[config.mk]
export PLATFORM = ihp-sg13g2
export DESIGN_NAME = lsu_bus_bridge
export DESIGN_NICKNAME = d
export VERILOG_FILES = /design/src/rtl/lsu_bus_bridge.sv
export SDC_FILE = /design/constraint.sdc
export NUM_CORES = 1
export LEC_CHECK = 0
export CAP_MARGIN = 20
export CELL_PAD_IN_SITES_DETAIL_PLACEMENT = 1
export CELL_PAD_IN_SITES_GLOBAL_PLACEMENT = 1
export CORE_MARGIN = 25
export CORE_UTILIZATION = 49
export DETAILED_ROUTE_END_ITERATION = 8
export DONT_BUFFER_PORTS = 1
export PLACE_DENSITY = 0.85
export SLEW_MARGIN = 40
export SYNTH_ARGS = -nofsm -noshare
export SYNTH_HDL_FRONTEND = slang
export SYNTH_SLANG_ARGS = --single-unit
[constraint.sdc]
create_clock -name clk -period 1.7 [get_ports clk]
set_input_delay 0.085 -clock clk [delete_from_list [all_inputs] [get_ports clk]]
set_output_delay 0.085 -clock clk [all_outputs]
set_load 0.05 [all_outputs]
[src/rtl/lsu_bus_bridge.sv]
// Load/store bridge between the core's execute stage and a valid/ready data bus.
// Decodes funct3 into byte enables and lane-replicated store data, flags
// misaligned or illegal accesses without touching the bus, runs one bus
// request/response per instruction under a timeout, and returns extended load
// data. The core is stalled until the single-cycle DONE state.
module lsu_bus_bridge #(
  parameter int unsigned TIMEOUT = 255
) (
  input  logic        clk,
  input  logic        rst,
  input  logic        req_valid,
  input  logic        req_we,
  input  logic [2:0]  req_func3,
  input  logic [31:0] req_addr,
  input  logic [31:0] req_wdata,
  output logic        stall,
  output logic        done,
  output logic [31:0] rdata,
  output logic        misalign,
  output logic        err,
  output logic        bus_req_valid,
  input  logic        bus_req_ready,
  output logic [31:0] bus_addr,
  output logic        bus_we,
  output logic [3:0]  bus_be,
  output logic [31:0] bus_wdata,
  input  logic        bus_rsp_valid,
  input  logic [31:0] bus_rsp_data,
  input  logic        bus_rsp_err
);

  typedef enum logic [1:0] {
    S_IDLE,
    S_REQ,
    S_RSP,
    S_DONE
  } state_t;

  // Counter value seen in the last cycle allowed in REQ+RSP.
  localparam logic [15:0] TMO_LAST = 16'(TIMEOUT - 1);

  state_t      state, state_next;
  logic [31:0] addr_q;
  logic        we_q;
  logic [2:0]  func3_q;
  logic [3:0]  be_q;
  logic [31:0] wdata_q;
  logic [15:0] cnt;
  logic        misalign_q;
  logic        err_q;

  logic        dec_illegal;
  logic        dec_misalign;
  logic [3:0]  dec_be;
  logic [31:0] dec_wdata;
  logic [31:0] load_ext;
  logic [31:0] rsp_shifted;
  logic        tmo;

  assign tmo = (cnt >= TMO_LAST);

  // Decode the incoming request: legality, alignment, byte enables, store lanes.
  always_comb begin
    // NOTE: every signal gets a default before the case, otherwise the
    // unassigned branches would infer latches.
    dec_be       = 4'b0000;
    dec_wdata    = req_wdata;
    dec_misalign = 1'b0;
    if (req_we) dec_illegal = (req_func3 > 3'b010);
    else        dec_illegal = (req_func3 == 3'b011) || (req_func3[2:1] == 2'b11);
    case (req_func3[1:0])
      2'b00: begin
        dec_be    = 4'b0001 << req_addr[1:0];
        dec_wdata = {4{req_wdata[7:0]}};
      end
      2'b01: begin
        dec_be       = req_addr[1] ? 4'b1100 : 4'b0011;
        dec_wdata    = {2{req_wdata[15:0]}};
        dec_misalign = req_addr[0];
      end
      2'b10: begin
        dec_be       = 4'b1111;
        dec_misalign = (req_addr[1:0] != 2'b00);
      end
      default: ;
    endcase
  end

  // Select the addressed byte/half of the response word and extend it.
  always_comb begin
    rsp_shifted = bus_rsp_data >> {addr_q[1:0], 3'b000};
    case (func3_q)
      3'b000:  load_ext = {{24{rsp_shifted[7]}}, rsp_shifted[7:0]};
      3'b001:  load_ext = addr_q[1] ? {{16{bus_rsp_data[31]}}, bus_rsp_data[31:16]}
                                    : {{16{bus_rsp_data[15]}}, bus_rsp_data[15:0]};
      3'b100:  load_ext = {24'h0, rsp_shifted[7:0]};
      3'b101:  load_ext = addr_q[1] ? {16'h0, bus_rsp_data[31:16]}
                                    : {16'h0, bus_rsp_data[15:0]};
      default: load_ext = bus_rsp_data;
    endcase
  end

  // State register.
  always_ff @(posedge clk or negedge rst) begin
    // NOTE: sequential state uses non-blocking assignments so every register
    // samples the pre-edge values regardless of statement order.
    if (!rst) state <= S_IDLE;
    else      state <= state_next;
  end

  // Next-state logic; a bus handshake or response takes priority over timeout.
  always_comb begin
    state_next = state;
    case (state)
      S_IDLE: if (req_valid) state_next = (dec_illegal || dec_misalign) ? S_DONE : S_REQ;
      S_REQ: begin
        if (bus_req_ready) state_next = S_RSP;
        else if (tmo)      state_next = S_DONE;
      end
      S_RSP:  if (bus_rsp_valid || tmo) state_next = S_DONE;
      S_DONE: state_next = S_IDLE;
      default: state_next = S_IDLE;
    endcase
  end

  // Request capture, timeout counter, completion flags and load data register.
  always_ff @(posedge clk or negedge rst) begin
    if (!rst) begin
      addr_q     <= '0;
      we_q       <= 1'b0;
      func3_q    <= '0;
      be_q       <= '0;
      wdata_q    <= '0;
      cnt        <= '0;
      misalign_q <= 1'b0;
      err_q      <= 1'b0;
      rdata      <= '0;
    end else begin
      case (state)
        S_IDLE: begin
          cnt <= '0;
          if (req_valid) begin
            addr_q     <= req_addr;
            we_q       <= req_we;
            func3_q    <= req_func3;
            be_q       <= dec_be;
            wdata_q    <= dec_wdata;
            err_q      <= dec_illegal;
            misalign_q <= dec_misalign && !dec_illegal;
          end
        end
        S_REQ: begin
          cnt <= cnt + 16'd1;
          if (!bus_req_ready && tmo) begin
            err_q <= 1'b1;
            if (!we_q) rdata <= '0;
          end
        end
        S_RSP: begin
          cnt <= cnt + 16'd1;
          if (bus_rsp_valid) begin
            if (bus_rsp_err) begin
              err_q <= 1'b1;
              rdata <= '0;
            end else if (!we_q) begin
              rdata <= load_ext;
            end
          end else if (tmo) begin
            err_q <= 1'b1;
            if (!we_q) rdata <= '0;
          end
        end
        default: ;
      endcase
    end
  end

  // Moore outputs: bus fields are presented only while requesting.
  always_comb begin
    bus_req_valid = (state == S_REQ);
    bus_addr      = bus_req_valid ? {addr_q[31:2], 2'b00} : 32'h0;
    bus_we        = bus_req_valid & we_q;
    bus_be        = bus_req_valid ? be_q : 4'b0000;
    bus_wdata     = bus_req_valid ? wdata_q : 32'h0;
    done          = (state == S_DONE);
    misalign      = done & misalign_q;
    err           = done & err_q;
  end

  // Stall follows req_valid combinationally and releases in DONE; forced low in reset.
  assign stall = rst & req_valid & (state != S_DONE);

endmodule

==> qor.yml, run 1 <==
grt_pass1_vias: 7422
relSlewSlack: 0.652
dp_hpwl_mm: 26.3
crit_path_end: "misalign_q"
cts.sinks: 124
synth_cells: 814
synth_top_area_frac: 0.468
r2r_cells: 7
grt_overflow_total: 0
die_h_um: 213
status: "finished with violations"
leakage_nw: 603
ys_ff_latch: 124
vias: 7773
synth_cell_types: 34
cts_made_buffers: 49
io_pins: 212
clkSlewWorstSetupHoldPaths_ns: 0.03
grtUsageTotal: 0.123
sequentialPowerShare: 0.414
grt_pass1_wl_mm: 62.3
gpl.final_weighted_congestion: 0.599
skew_ns: 0.00729
synth_most_common_cell: "dfrbpq_1"
cts_buffer_depth: 3
synth_xor_area_frac: 0.0156
start_util: 0.505
regToRegStartpoint: "cnt[4]"
worst_pin_slew_ns: 0.871
antenna_found_initial: 0
synth_top_cell_by_area: "dfrbpq_1"
routed-wl-metal4_mm: 4.71
cp_max_fo: 9
clockPowerShare: 0.245
grt_start_max_net_pins: 126
clock_latency_ns: 0.37
power.density_nw_per_um2: 963
whs_ns: 0.00920
cts_tree: "built"
synth_ff_type: "dfrbpq_1"
maxCapViolations: 0
rows: 42
yosys_warnings: 1
drv_fanout: 4
syn_to_final_growth_pct: 30.1
min_path_type: "primary input to flip-flop"
yosys-top-cells-count: "dfrbpq_1 (124), and2_1 (90), nand2_1 (76), inv_1 (53), mux2_1 (52)"
drt-total-wl_mm: 46.4
synth_seq_area_share: 0.468
synth_comb_area_leader: "simple AND/OR/NAND/NOR gates"
dr.first_iter.drc_count: 819
peakVddDrop_v: 0.00876
wl_metal2_mm: 23.7
p_sw_mw: 5.84
worstSetupEndpointType: "flip-flop"
holdPathStages: 3
antennaDiodeCount: 0
r2r-end: "rdata[4]"
startpoint: "req_func3[1]"
worst-setup-path-type: "primary input to flip-flop"
p_sw_frac: 0.359
synth_area_per_cell_um2: 16.0
drt-vias-per-instance: 7.64
first_pass_iters: 5
cp-start-kind: "primary input"
netlist_top_cells_area: "dfrbpq_1 (47%), mux2_1 (7.3%), and2_1 (6.3%), a221oi_1 (4.4%), nand2_1 (4.2%)"
required_ns: 1.94
violations: "fanout limit"
drive_above_1_share: 0.0992
min_period_over_period: 0.954
dpl-instance-area_um2: 13400
portBuffers: 0
die_x_um: 213
finalSetupTns_ns: 0
reg2reg_slack_ns: 0.12
setup_violations: 0
coreArea_um2: 25800
nNetsFinal: 1122
rsz0062_at_grt: "false"
dieArea_um2: 45300
nFillCells: 1555
synth_simple_gate_area_frac: 0.221
power_frac_comb: 0.340
root_buffer: "buf_8"
fin_area_um2: 16900
critPathArrivalTime_ns: 1.86
wl_metal3_mm: 17.9
p_int_mw: 10.4
cts.htree.levels: 5
min_period_ns: 1.62
syn_area_um2: 13000
drtAntennaViolNets: 0
synth_compound_area_frac: 0.140
routedWlPerCell_um: 45.6
max_freq_mhz: 617
drv_slew: 0
nWellTaps: 0
synthMuxAreaShare: 0.0726
drc: 0
hold_viol: 0
==> power by group through the flow <==
| stage | logic [mW] | clock network, mW | registers, mW |
|---|---|---|---|
| finish | 5.53 | 4.00 | 6.75 |
| global route | 5.84 | 4.15 | 6.85 |
| CTS | 5.07 | 3.94 | 6.67 |
| detailed placement | 4.80 | 0 | 6.68 |
| global placement | 4.59 | 0 | 6.63 |
| floorplan | 3.69 | 0 | 6.39 |
==> repair_timing <==
action | 4_1_cts | 5_1_grt
setup buffers | 0 | 3
endpoints found under the hold margin | 228 | 14
setup endpoints to repair | 0 | 38
gates resized for setup | 0 | 13
hold buffers | 112 | 4
==> worst max-delay path, stage by stage <==
cell and delay, ns:
dlygate4sd3_1 0.35, buf_1 0.15, buf_1 0.24, inv_1 0.19
nor3_1 0.17, a21o_1 0.12, a22oi_1 0.06, dlygate4sd3_1 0.42
o21ai_1 0.08
==> through the flow <==
stage	std cells	power, mW	utilization	setup WS (ns)
final	1018	16.3	0.656	0.0781
after global routing	1018	16.8	0.656	0.0205
after CTS	1006	15.7	0.649	0.00108
after global placement	841	11.2	0.519	0.264
after detailed placement	841	11.5	0.519	0.159
after floorplan	815	10.1	-	0.460
==> final cells by class <==
cell class | count | area (um2) | share of cell area
clock inverters | 4 | 21.8 | 0.00129
flip-flops and latches | 124 | 6080 | 0.359
inverters | 53 | 288 | 0.0171
multi-input cells | 558 | 5860 | 0.347
tie cells | 2 | 14.5 | 0.000859
repair buffers | 228 | 3130 | 0.185
clock buffers | 49 | 1500 | 0.0890
==> registers in the layout, summed over array words and instances (netlist names) <==
signal,cells
addr_q,32
rdata,32
wdata_q,32
cnt,16
be_q,4
func3_q,3
state,2
err_q,1
misalign_q,1
we_q,1
==> how the worst min path moves through the flow <==
stage	start	end
finish	req_func3[0]	be_q[1]
global route	req_func3[0]	be_q[1]
CTS	rst	wdata_q[14]
detailed placement	req_addr[8]	addr_q[8]
global placement	req_addr[25]	addr_q[25]
floorplan	rst	addr_q[0]
==> layer usage <==
metal,global-route usage,vias to the layer above,part of all wire
Metal1,-,3293,-
Metal2,0.324,3902,0.51
Metal3,0.170,566,0.39
Metal4,0.0181,12,0.10
Metal5,0,-,0.00078
==> cells by family after synthesis <==
kind of cell | count (synthesis)
AND/OR/NAND/NOR | 323
flip-flops | 124
AO/OA/AOI/OAI | 169
other | 1
XOR/XNOR | 14
buffers and inverters | 131
multiplexers | 52
==> placed cells by master (no fill, tap or decap), types with 9 or more instances in the layout <==
cell and n:
dfrbpq_1 123, dlygate4sd3_1 115, and2_1 82, buf_1 78, nand2_1 76, inv_1 57
buf_8 55, mux2_1 52, o21ai_1 49, a21oi_1 45, a221oi_1 39, nand2b_1 34
a22oi_1 32, nand3_1 23, nor2_1 23, nor2b_1 18, buf_16 17, nand4_1 15
and2_2 10, nor3_1 10, buf_2 9
No activity file was read; power rests on OpenSTA's default activity.
==> run 2: changes to the inputs <==
--- a/config.mk
+++ b/config.mk
@@ -5,11 +5,12 @@
 export SDC_FILE = /design/constraint.sdc
 export NUM_CORES = 1
 export LEC_CHECK = 0
+export ABC_AREA = 1
 export CAP_MARGIN = 20
 export CELL_PAD_IN_SITES_DETAIL_PLACEMENT = 1
 export CELL_PAD_IN_SITES_GLOBAL_PLACEMENT = 1
 export CORE_MARGIN = 25
-export CORE_UTILIZATION = 49
+export CORE_UTILIZATION = 48
 export DETAILED_ROUTE_END_ITERATION = 8
 export DONT_BUFFER_PORTS = 1
 export PLACE_DENSITY = 0.85
==> run 2 against run 1 <==
  * The flow finishes with violations (hold timing, fanout limit)
  * Utilization is 4.5 points higher
  * Global-route usage grew 0.88 points
  * Hold slack worse by 0.026 ns
  * First-iteration DRC count is 7.1% lower
  * Via count is 2.7% lower
  * Clock skew grew 0.0014 ns
  * Wire length up 2.3%
  * Sequential cell count unchanged
  * Combinational power rose by 13%
  * Synthesized cell count fell by 2.2%
  * Largest power group unchanged
==> qor.yml, run 2 <==
status: "finished with violations"  # unchanged
violations: "hold timing, fanout limit"  # was fanout limit
nFillCells: 1487  # was 1555
p_sw_mw: 6.01  # was 5.84 mW
rsz0062_at_grt: "true"  # was false
synth_cell_types: 31  # was 34
whs_ns: -0.0171  # was 0.00920 ns
relSlewSlack: 0.646  # was 0.652
fin_area_um2: 17100  # was 16900 um2
drtAntennaViolNets: 0  # unchanged
crit_chain: "nor2_2 > inv_2 > nor2_2 > inv_2 > a21oi_1 > a22oi_1 > dlygate4sd3_1"  # was dlygate4sd3_1 > buf_1 > buf_1 > inv_1 > nor3_1 > a21o_1 > a22oi_1 > dlygate4sd3_1 > o21ai_1
coreArea_um2: 24400  # was 25800 um2
drc: 0  # unchanged
max_freq_mhz: 606  # was 617 MHz
grt_pass1_wl_mm: 62.0  # was 62.3 mm
grt_pass1_vias: 7286  # was 7422
clockPowerShare: 0.240  # was 0.245
drive_above_1_share: 0.157  # was 0.0992
vias: 7566  # was 7773
synth_cells: 796  # was 814
synth_area_per_cell_um2: 15.1  # was 16.0 um2
drt-total-wl_mm: 47.5  # was 46.4 mm
portBuffers: 0  # unchanged
postLayoutCoreUtil: 0.701  # was 0.656
power_mw: 16.9  # was 16.3 mW
final_common_cell: "nand2_1"  # was dfrbpq_1
multi_input_area_um2: 4910  # was 5860 um2
min_period_ns: 1.65  # was 1.62 ns
seq_area_um2: 6070  # was 6080 um2
hold_viol: 42  # was 0
synth_most_common_cell: "nand2_1"  # was dfrbpq_1
synth_top_cell_by_area: "dfrbpq_1"  # unchanged
crit_slowest_cell: "dlygate4sd3_1"  # unchanged
cts.sinks: 124  # unchanged
drv_fanout: 4  # unchanged
cts.htree.levels: 5  # unchanged
reg2reg_slack_ns: 0.05  # was 0.12 ns
synth_top_area_frac: 0.506  # was 0.468
routedWlPerCell_um: 44.8  # was 45.6 um
critPathArrivalTime_ns: 1.90  # was 1.86 ns
worst_pin_slew_ns: 0.887  # was 0.871 ns
synth_seq_area_share: 0.506  # was 0.468
largest_registers: "addr_q: 32 flops, rdata: 32 flops, wdata_q: 32 flops"  # unchanged
r2r_cells: 7  # unchanged
clock_latency_ns: 0.37  # about the same
dr.first_iter.drc_count: 761  # was 819
cts_made_buffers: 49  # unchanged
maxCapViolations: 0  # unchanged
nWellTaps: 0  # unchanged
yosys_warnings: 1  # unchanged
antenna_found_initial: 0  # unchanged
p_sw_frac: 0.356  # was 0.359
netlist_top_cells_area: "dfrbpq_1 (51%), nand2_1 (9.7%), nand3_1 (5.2%), nor2_1 (5.0%), mux2_1 (4.5%)"  # was dfrbpq_1 (47%), mux2_1 (7.3%), and2_1 (6.3%), a221oi_1 (4.4%), nand2_1 (4.2%)
synth_ff_type: "dfrbpq_1"  # unchanged
syn_to_final_growth_pct: 42.4  # was 30.1%
startpoint: "state[1]"  # was req_func3[1]
grt_start_max_net_pins: 126  # unchanged
dieArea_um2: 43400  # was 45300 um2
peakVddDrop_v: 0.0164  # was 0.00876 V
cp_max_fo: 8  # was 9
rows: 41  # was 42
p_int_mw: 10.9  # was 10.4 mW
setup_violations: 0  # unchanged
antennaDiodeCount: 0  # unchanged
finalSetupTns_ns: 0  # unchanged
power.density_nw_per_um2: 986  # was 963 nW/um2
required_ns: 1.95  # was 1.94 ns
grt_overflow_total: 0  # unchanged
cp-start-kind: "flip-flop"  # was primary input
min_path_type: "primary input to async pin"  # was primary input to flip-flop
drv_slew: 0  # unchanged
io_pins: 212  # unchanged
sequentialPowerShare: 0.390  # was 0.414
die_h_um: 208  # was 213 um
crit_path_max_incr_delay_ns: 0.41  # was 0.42 ns
leakage_nw: 508  # was 603 nW
first_pass_iters: 5  # unchanged
dp_hpwl_mm: 26.3  # about the same
gpl.final_weighted_congestion: 0.593  # was 0.599
min_period_over_period: 0.970  # was 0.954
dpl-instance-area_um2: 13400  # about the same
fin_cells: 1059  # was 1018
drt-vias-per-instance: 7.14  # was 7.64
ys_ff_latch: 124  # unchanged
root_buffer: "buf_8"  # unchanged
worstSetupEndpointType: "flip-flop"  # unchanged
critPathTopFamily: "buffers and inverters"  # unchanged
grtUsageTotal: 0.132  # was 0.123
skew_ns: 0.00866  # was 0.00729 ns
clkSlewWorstSetupHoldPaths_ns: 0.03  # about the same
cts_tree: "built"  # unchanged
crit_buf_inv: 3  # was 5
power_frac_comb: 0.370  # was 0.340
worst-setup-path-type: "flip-flop to flip-flop"  # was primary input to flip-flop
die_x_um: 208  # was 213 um
nNetsFinal: 1163  # was 1122
start_util: 0.492  # was 0.505
layout_common_cells: "nand2_1 (160), dlygate4sd3_1 (125), dfrbpq_1 (124)"  # was dfrbpq_1 (123), dlygate4sd3_1 (115), and2_1 (82)
syn_area_um2: 12000  # was 13000 um2
placed_cells: 878  # was 841
r2r-end: "wdata_q[9]"  # was rdata[4]
yosys-top-cells-count: "nand2_1 (160), dfrbpq_1 (124), nor2_1 (82), inv_1 (76), nand3_1 (69)"  # was dfrbpq_1 (124), and2_1 (90), nand2_1 (76), inv_1 (53), mux2_1 (52)
regToRegStartpoint: "state[1]"  # was cnt[4]
cts_buffer_depth: 3  # unchanged
run 2: cell types whose count changed in the layout (fill, tap and decap cells not counted), moves of 22 or more:
cell      delta
mux2_1      -22
nand3_1     +46
inv_1       +22
nand2b_1    -33
nand2_1     +84
buf_8       +40
and2_1      -79
buf_1       -25
nor2b_1     +28
nor2_1      +51
o21ai_1     -23
a221oi_1    -39
run 2: layer usage:
layer	track usage	wire [um]	up-vias
Metal2	0.344	23900	3851
Metal3	0.185	18800	511
Metal5	0	48	-
Metal4	0.0189	4660	8
Metal1	-	-	3196
run 2: through the flow:
stage | setup slack (ns) | hold slack (ns)
2_1_floorplan | 0.187 | 0.182
3_3_place_gp | 0.351 | 0.198
3_5_place_dp | 0.206 | 0.202
4_1_cts | 0.0192 | -0.119
5_1_grt | -0.0533 | 0.0183
6_report | 0.0508 | -0.0171
run 2: power groups by stage:
stage	registers (mW)	clock network (mW)	logic [mW]
final	6.59	4.05	6.25
after global routing	6.66	4.18	6.55
after CTS	6.47	3.95	5.70
after detailed placement	6.44	0	5.35
after global placement	6.38	0	5.12
after floorplan	6.22	0	3.62
run 2: how the worst max path moves through the flow:
stage,to,cells past startpoint,slack (ns)
2_1_floorplan,bus_wdata[16],6,0.19
3_3_place_gp,rdata[13],11,0.35
3_5_place_dp,rdata[12],11,0.21
4_1_cts,wdata_q[9],7,0.02
5_1_grt,rdata[11],11,-0.05
6_report,wdata_q[9],7,0.05
run 2: layout make-up:
type | instances | area share
tie cells | 2 | 0.000848
clock inverters | 4 | 0.00127
clock buffers | 49 | 0.0879
inverters | 81 | 0.0266
repair buffers | 259 | 0.242
multi-input cells | 540 | 0.287
flip-flops and latches | 124 | 0.355
run 2: kinds of logic (layout without fill, tap and decap cells):
group                  Yosys count  in the layout  share of synthesized area
AOI/OAI and AO/OA              105            105                     0.0851
buffers and inverters          131            393                     0.0887
DFF                            124            124                      0.506
muxes                           30             30                     0.0453
other                            1              2                   0.000604
and+or+nand+nor                405            405                      0.275
run 2: what timing repair did:
item,4_1_cts,5_1_grt
hold endpoints to repair,208,31
setup endpoints to repair,38,60
cloned,0,0
gates resized for setup,2,17
setup buffers,0,2
pin swaps,0,0
hold buffers,123,3
==> run 3: changes to the inputs <==
--- a/config.mk
+++ b/config.mk
@@ -13,6 +13,7 @@
 export CORE_UTILIZATION = 48
 export DETAILED_ROUTE_END_ITERATION = 8
 export DONT_BUFFER_PORTS = 1
+export MAX_ROUTING_LAYER = Metal4
 export PLACE_DENSITY = 0.85
 export SLEW_MARGIN = 40
 export SYNTH_ARGS = -nofsm -noshare
==> run 3 against run 2 <==
  * The flow still finishes with violations (hold timing, fanout limit)
  * Critical path depth unchanged
  * Sequential power decreased by 0.6%
  * Fmax decreased by 0.79%
  * Utilization increased by 0.12 points
  * Wire length decreased by 1.3%
  * Design area increased by 0.17%
  * Clock skew about the same
  * Die area unchanged
  * Setup slack got worse by 0.013 ns
  * Combinational power decreased by 0.6%
  * Critical path type unchanged
  * Largest power group unchanged
  * Highest routed layer is now Metal4
==> qor.yml, run 3 (synthesized netlist as in run 2, its figures left out) <==
status: "finished with violations"  # unchanged
violations: "hold timing, fanout limit"  # unchanged
grt_pass1_wl_mm: 62.3  # was 62.0 mm
drc: 0  # unchanged
crit_slowest_cell: "dlygate4sd3_1"  # unchanged
r2r_cells: 7  # unchanged
portBuffers: 0  # unchanged
grt_start_max_net_pins: 126  # unchanged
layout_common_cells: "nand2_1 (160), dfrbpq_1 (124), dlygate4sd3_1 (124)"  # was nand2_1 (160), dlygate4sd3_1 (125), dfrbpq_1 (124)
cts_made_buffers: 49  # unchanged
whs_ns: -0.0295  # was -0.0171 ns
dp_hpwl_mm: 26.3  # unchanged
drv_slew: 0  # unchanged
setup_violations: 0  # unchanged
setup_ws_ns: 0.0377  # was 0.0508 ns
rsz0062_at_grt: "true"  # unchanged
start_util: 0.492  # unchanged
crit_buf_inv: 3  # unchanged
antennaDiodeCount: 0  # unchanged
crit_chain: "nor2_2 > inv_2 > nor2_2 > inv_2 > a21oi_1 > a22oi_1 > dlygate4sd3_1"  # unchanged
wl_metal2_mm: 23.4  # was 23.9 mm
worst-setup-path-type: "flip-flop to flip-flop"  # unchanged
min_period_over_period: 0.978  # was 0.970
leakage_nw: 512  # was 508 nW
relSlewSlack: 0.684  # was 0.646
final_common_cell: "nand2_1"  # unchanged
crit_path_end: "wdata_q[9]"  # unchanged
grt_overflow_total: 0  # unchanged
power.density_nw_per_um2: 980  # was 986 nW/um2
post-place-ws_ns: 0.206  # unchanged
maxCapViolations: 0  # unchanged
r2r-end: "wdata_q[9]"  # unchanged
wl_metal3_mm: 18.8  # about the same
drt-vias-per-instance: 7.02  # was 7.14
cp_max_fo: 8  # unchanged
first_pass_iters: 5  # unchanged
drv_fanout: 4  # unchanged
nWellTaps: 0  # unchanged
routed-wl-metal4_mm: 4.63  # was 4.66 mm
peakVddDrop_v: 0.0337  # was 0.0164 V
drtAntennaViolNets: 0  # unchanged
power_mw: 16.8  # was 16.9 mW
top_layer_used: "Metal4"  # was Metal5
syn_to_final_growth_pct: 42.7  # was 42.4%
io_pins: 212  # unchanged
grt_pass1_vias: 7348  # was 7286
reg2reg_slack_ns: 0.04  # was 0.05 ns
hold_viol: 19  # was 42
root_buffer: "buf_8"  # unchanged
cts_tree: "built"  # unchanged
min_path_type: "primary input to async pin"  # unchanged
worstSetupEndpointType: "flip-flop"  # unchanged
required_ns: 1.95  # about the same
skew_ns: 0.00817  # was 0.00866 ns
drt-total-wl_mm: 46.8  # was 47.5 mm
nNetsFinal: 1163  # unchanged
critPathArrivalTime_ns: 1.91  # was 1.90 ns
postLayoutCoreUtil: 0.703  # was 0.701
startpoint: "state[1]"  # unchanged
gpl.final_weighted_congestion: 0.742  # was 0.593
rows: 41  # unchanged
cp_num_cells: 7  # unchanged
clock_latency_ns: 0.37  # about the same
vias: 7438  # was 7566
critPathTopFamily: "buffers and inverters"  # unchanged
regToRegStartpoint: "state[1]"  # unchanged
dieArea_um2: 43400  # unchanged
cp-start-kind: "flip-flop"  # unchanged
min_period_ns: 1.66  # was 1.65 ns
die_h_um: 208  # unchanged
cts_buffer_depth: 3  # unchanged
routedWlPerCell_um: 44.2  # was 44.8 um
cts.htree.levels: 5  # unchanged
fin_cells: 1059  # unchanged
coreArea_um2: 24400  # unchanged
placed_cells: 878  # unchanged
crit_path_max_incr_delay_ns: 0.41  # about the same
antenna_found_initial: 0  # unchanged
largest_registers: "addr_q: 32 flops, rdata: 32 flops, wdata_q: 32 flops"  # unchanged
grtUsageTotal: 0.183  # was 0.132
clkSlewWorstSetupHoldPaths_ns: 0.03  # about the same
cts.sinks: 124  # unchanged
max_freq_mhz: 602  # was 606 MHz
die_x_um: 208  # unchanged
worst_pin_slew_ns: 0.792  # was 0.887 ns
drive_above_1_share: 0.158  # was 0.157
dr.first_iter.drc_count: 688  # was 761
run 3: cell types whose count changed in the layout (fill, tap and decap cells not counted), sizes merged:
cell	delta
dlygate4sd3	-1
buf	+1
run 3: where the power goes:
part	switching, mW	internal (mW)
clock	1.25	2.79
combinational	3.69	2.52
sequential	0.990	5.56
run 3: cell type report:
| type | instances | area (um2) |
|---|---|---|
| clock buffers | 49 | 1500 |
| clock inverters | 4 | 21.8 |
| fillers | 1469 | 7260 |
| inverters | 81 | 455 |
| multi-input cells | 540 | 4910 |
| flip-flops and latches | 124 | 6070 |
| tie cells | 2 | 14.5 |
| repair buffers | 259 | 4160 |
run 3: per-stage QoR:
stage	hold WS [ns]	TNS (ns)	cell area, um2
2_1_floorplan	0.182	0	12000
3_3_place_gp	0.198	0	13400
3_5_place_dp	0.202	0	13400
4_1_cts	-0.119	0	17000
5_1_grt	-0.0312	-0.343	17100
6_report	-0.0295	0	17100
run 3: per-layer routing:
metal | GRT usage | vias up
Metal1 | - | 3198
Metal2 | 0.341 | 3732
Metal3 | 0.184 | 508
Metal4 | 0.0227 | 0
Metal5 | - | -
run 3: worst min-delay path by stage:
stage                       from          to  slack [ns]  depth (start not counted)
CTS                          rst  addr_q[10]       -0.12                          0
detailed placement  req_func3[0]  func3_q[0]        0.20                          2
finish                       rst  addr_q[29]       -0.03                          1
global route                 rst  addr_q[29]       -0.03                          1
floorplan                    rst   addr_q[0]        0.18                          0
global placement          req_we        we_q        0.20                          2
run 3: what timing repair did:
item | 4_1_cts | 5_1_grt
hold endpoints to repair | 208 | 36
hold buffers | 123 | 3
gates resized for setup | 2 | 17
setup endpoints to repair | 38 | 57
setup buffers | 0 | 2
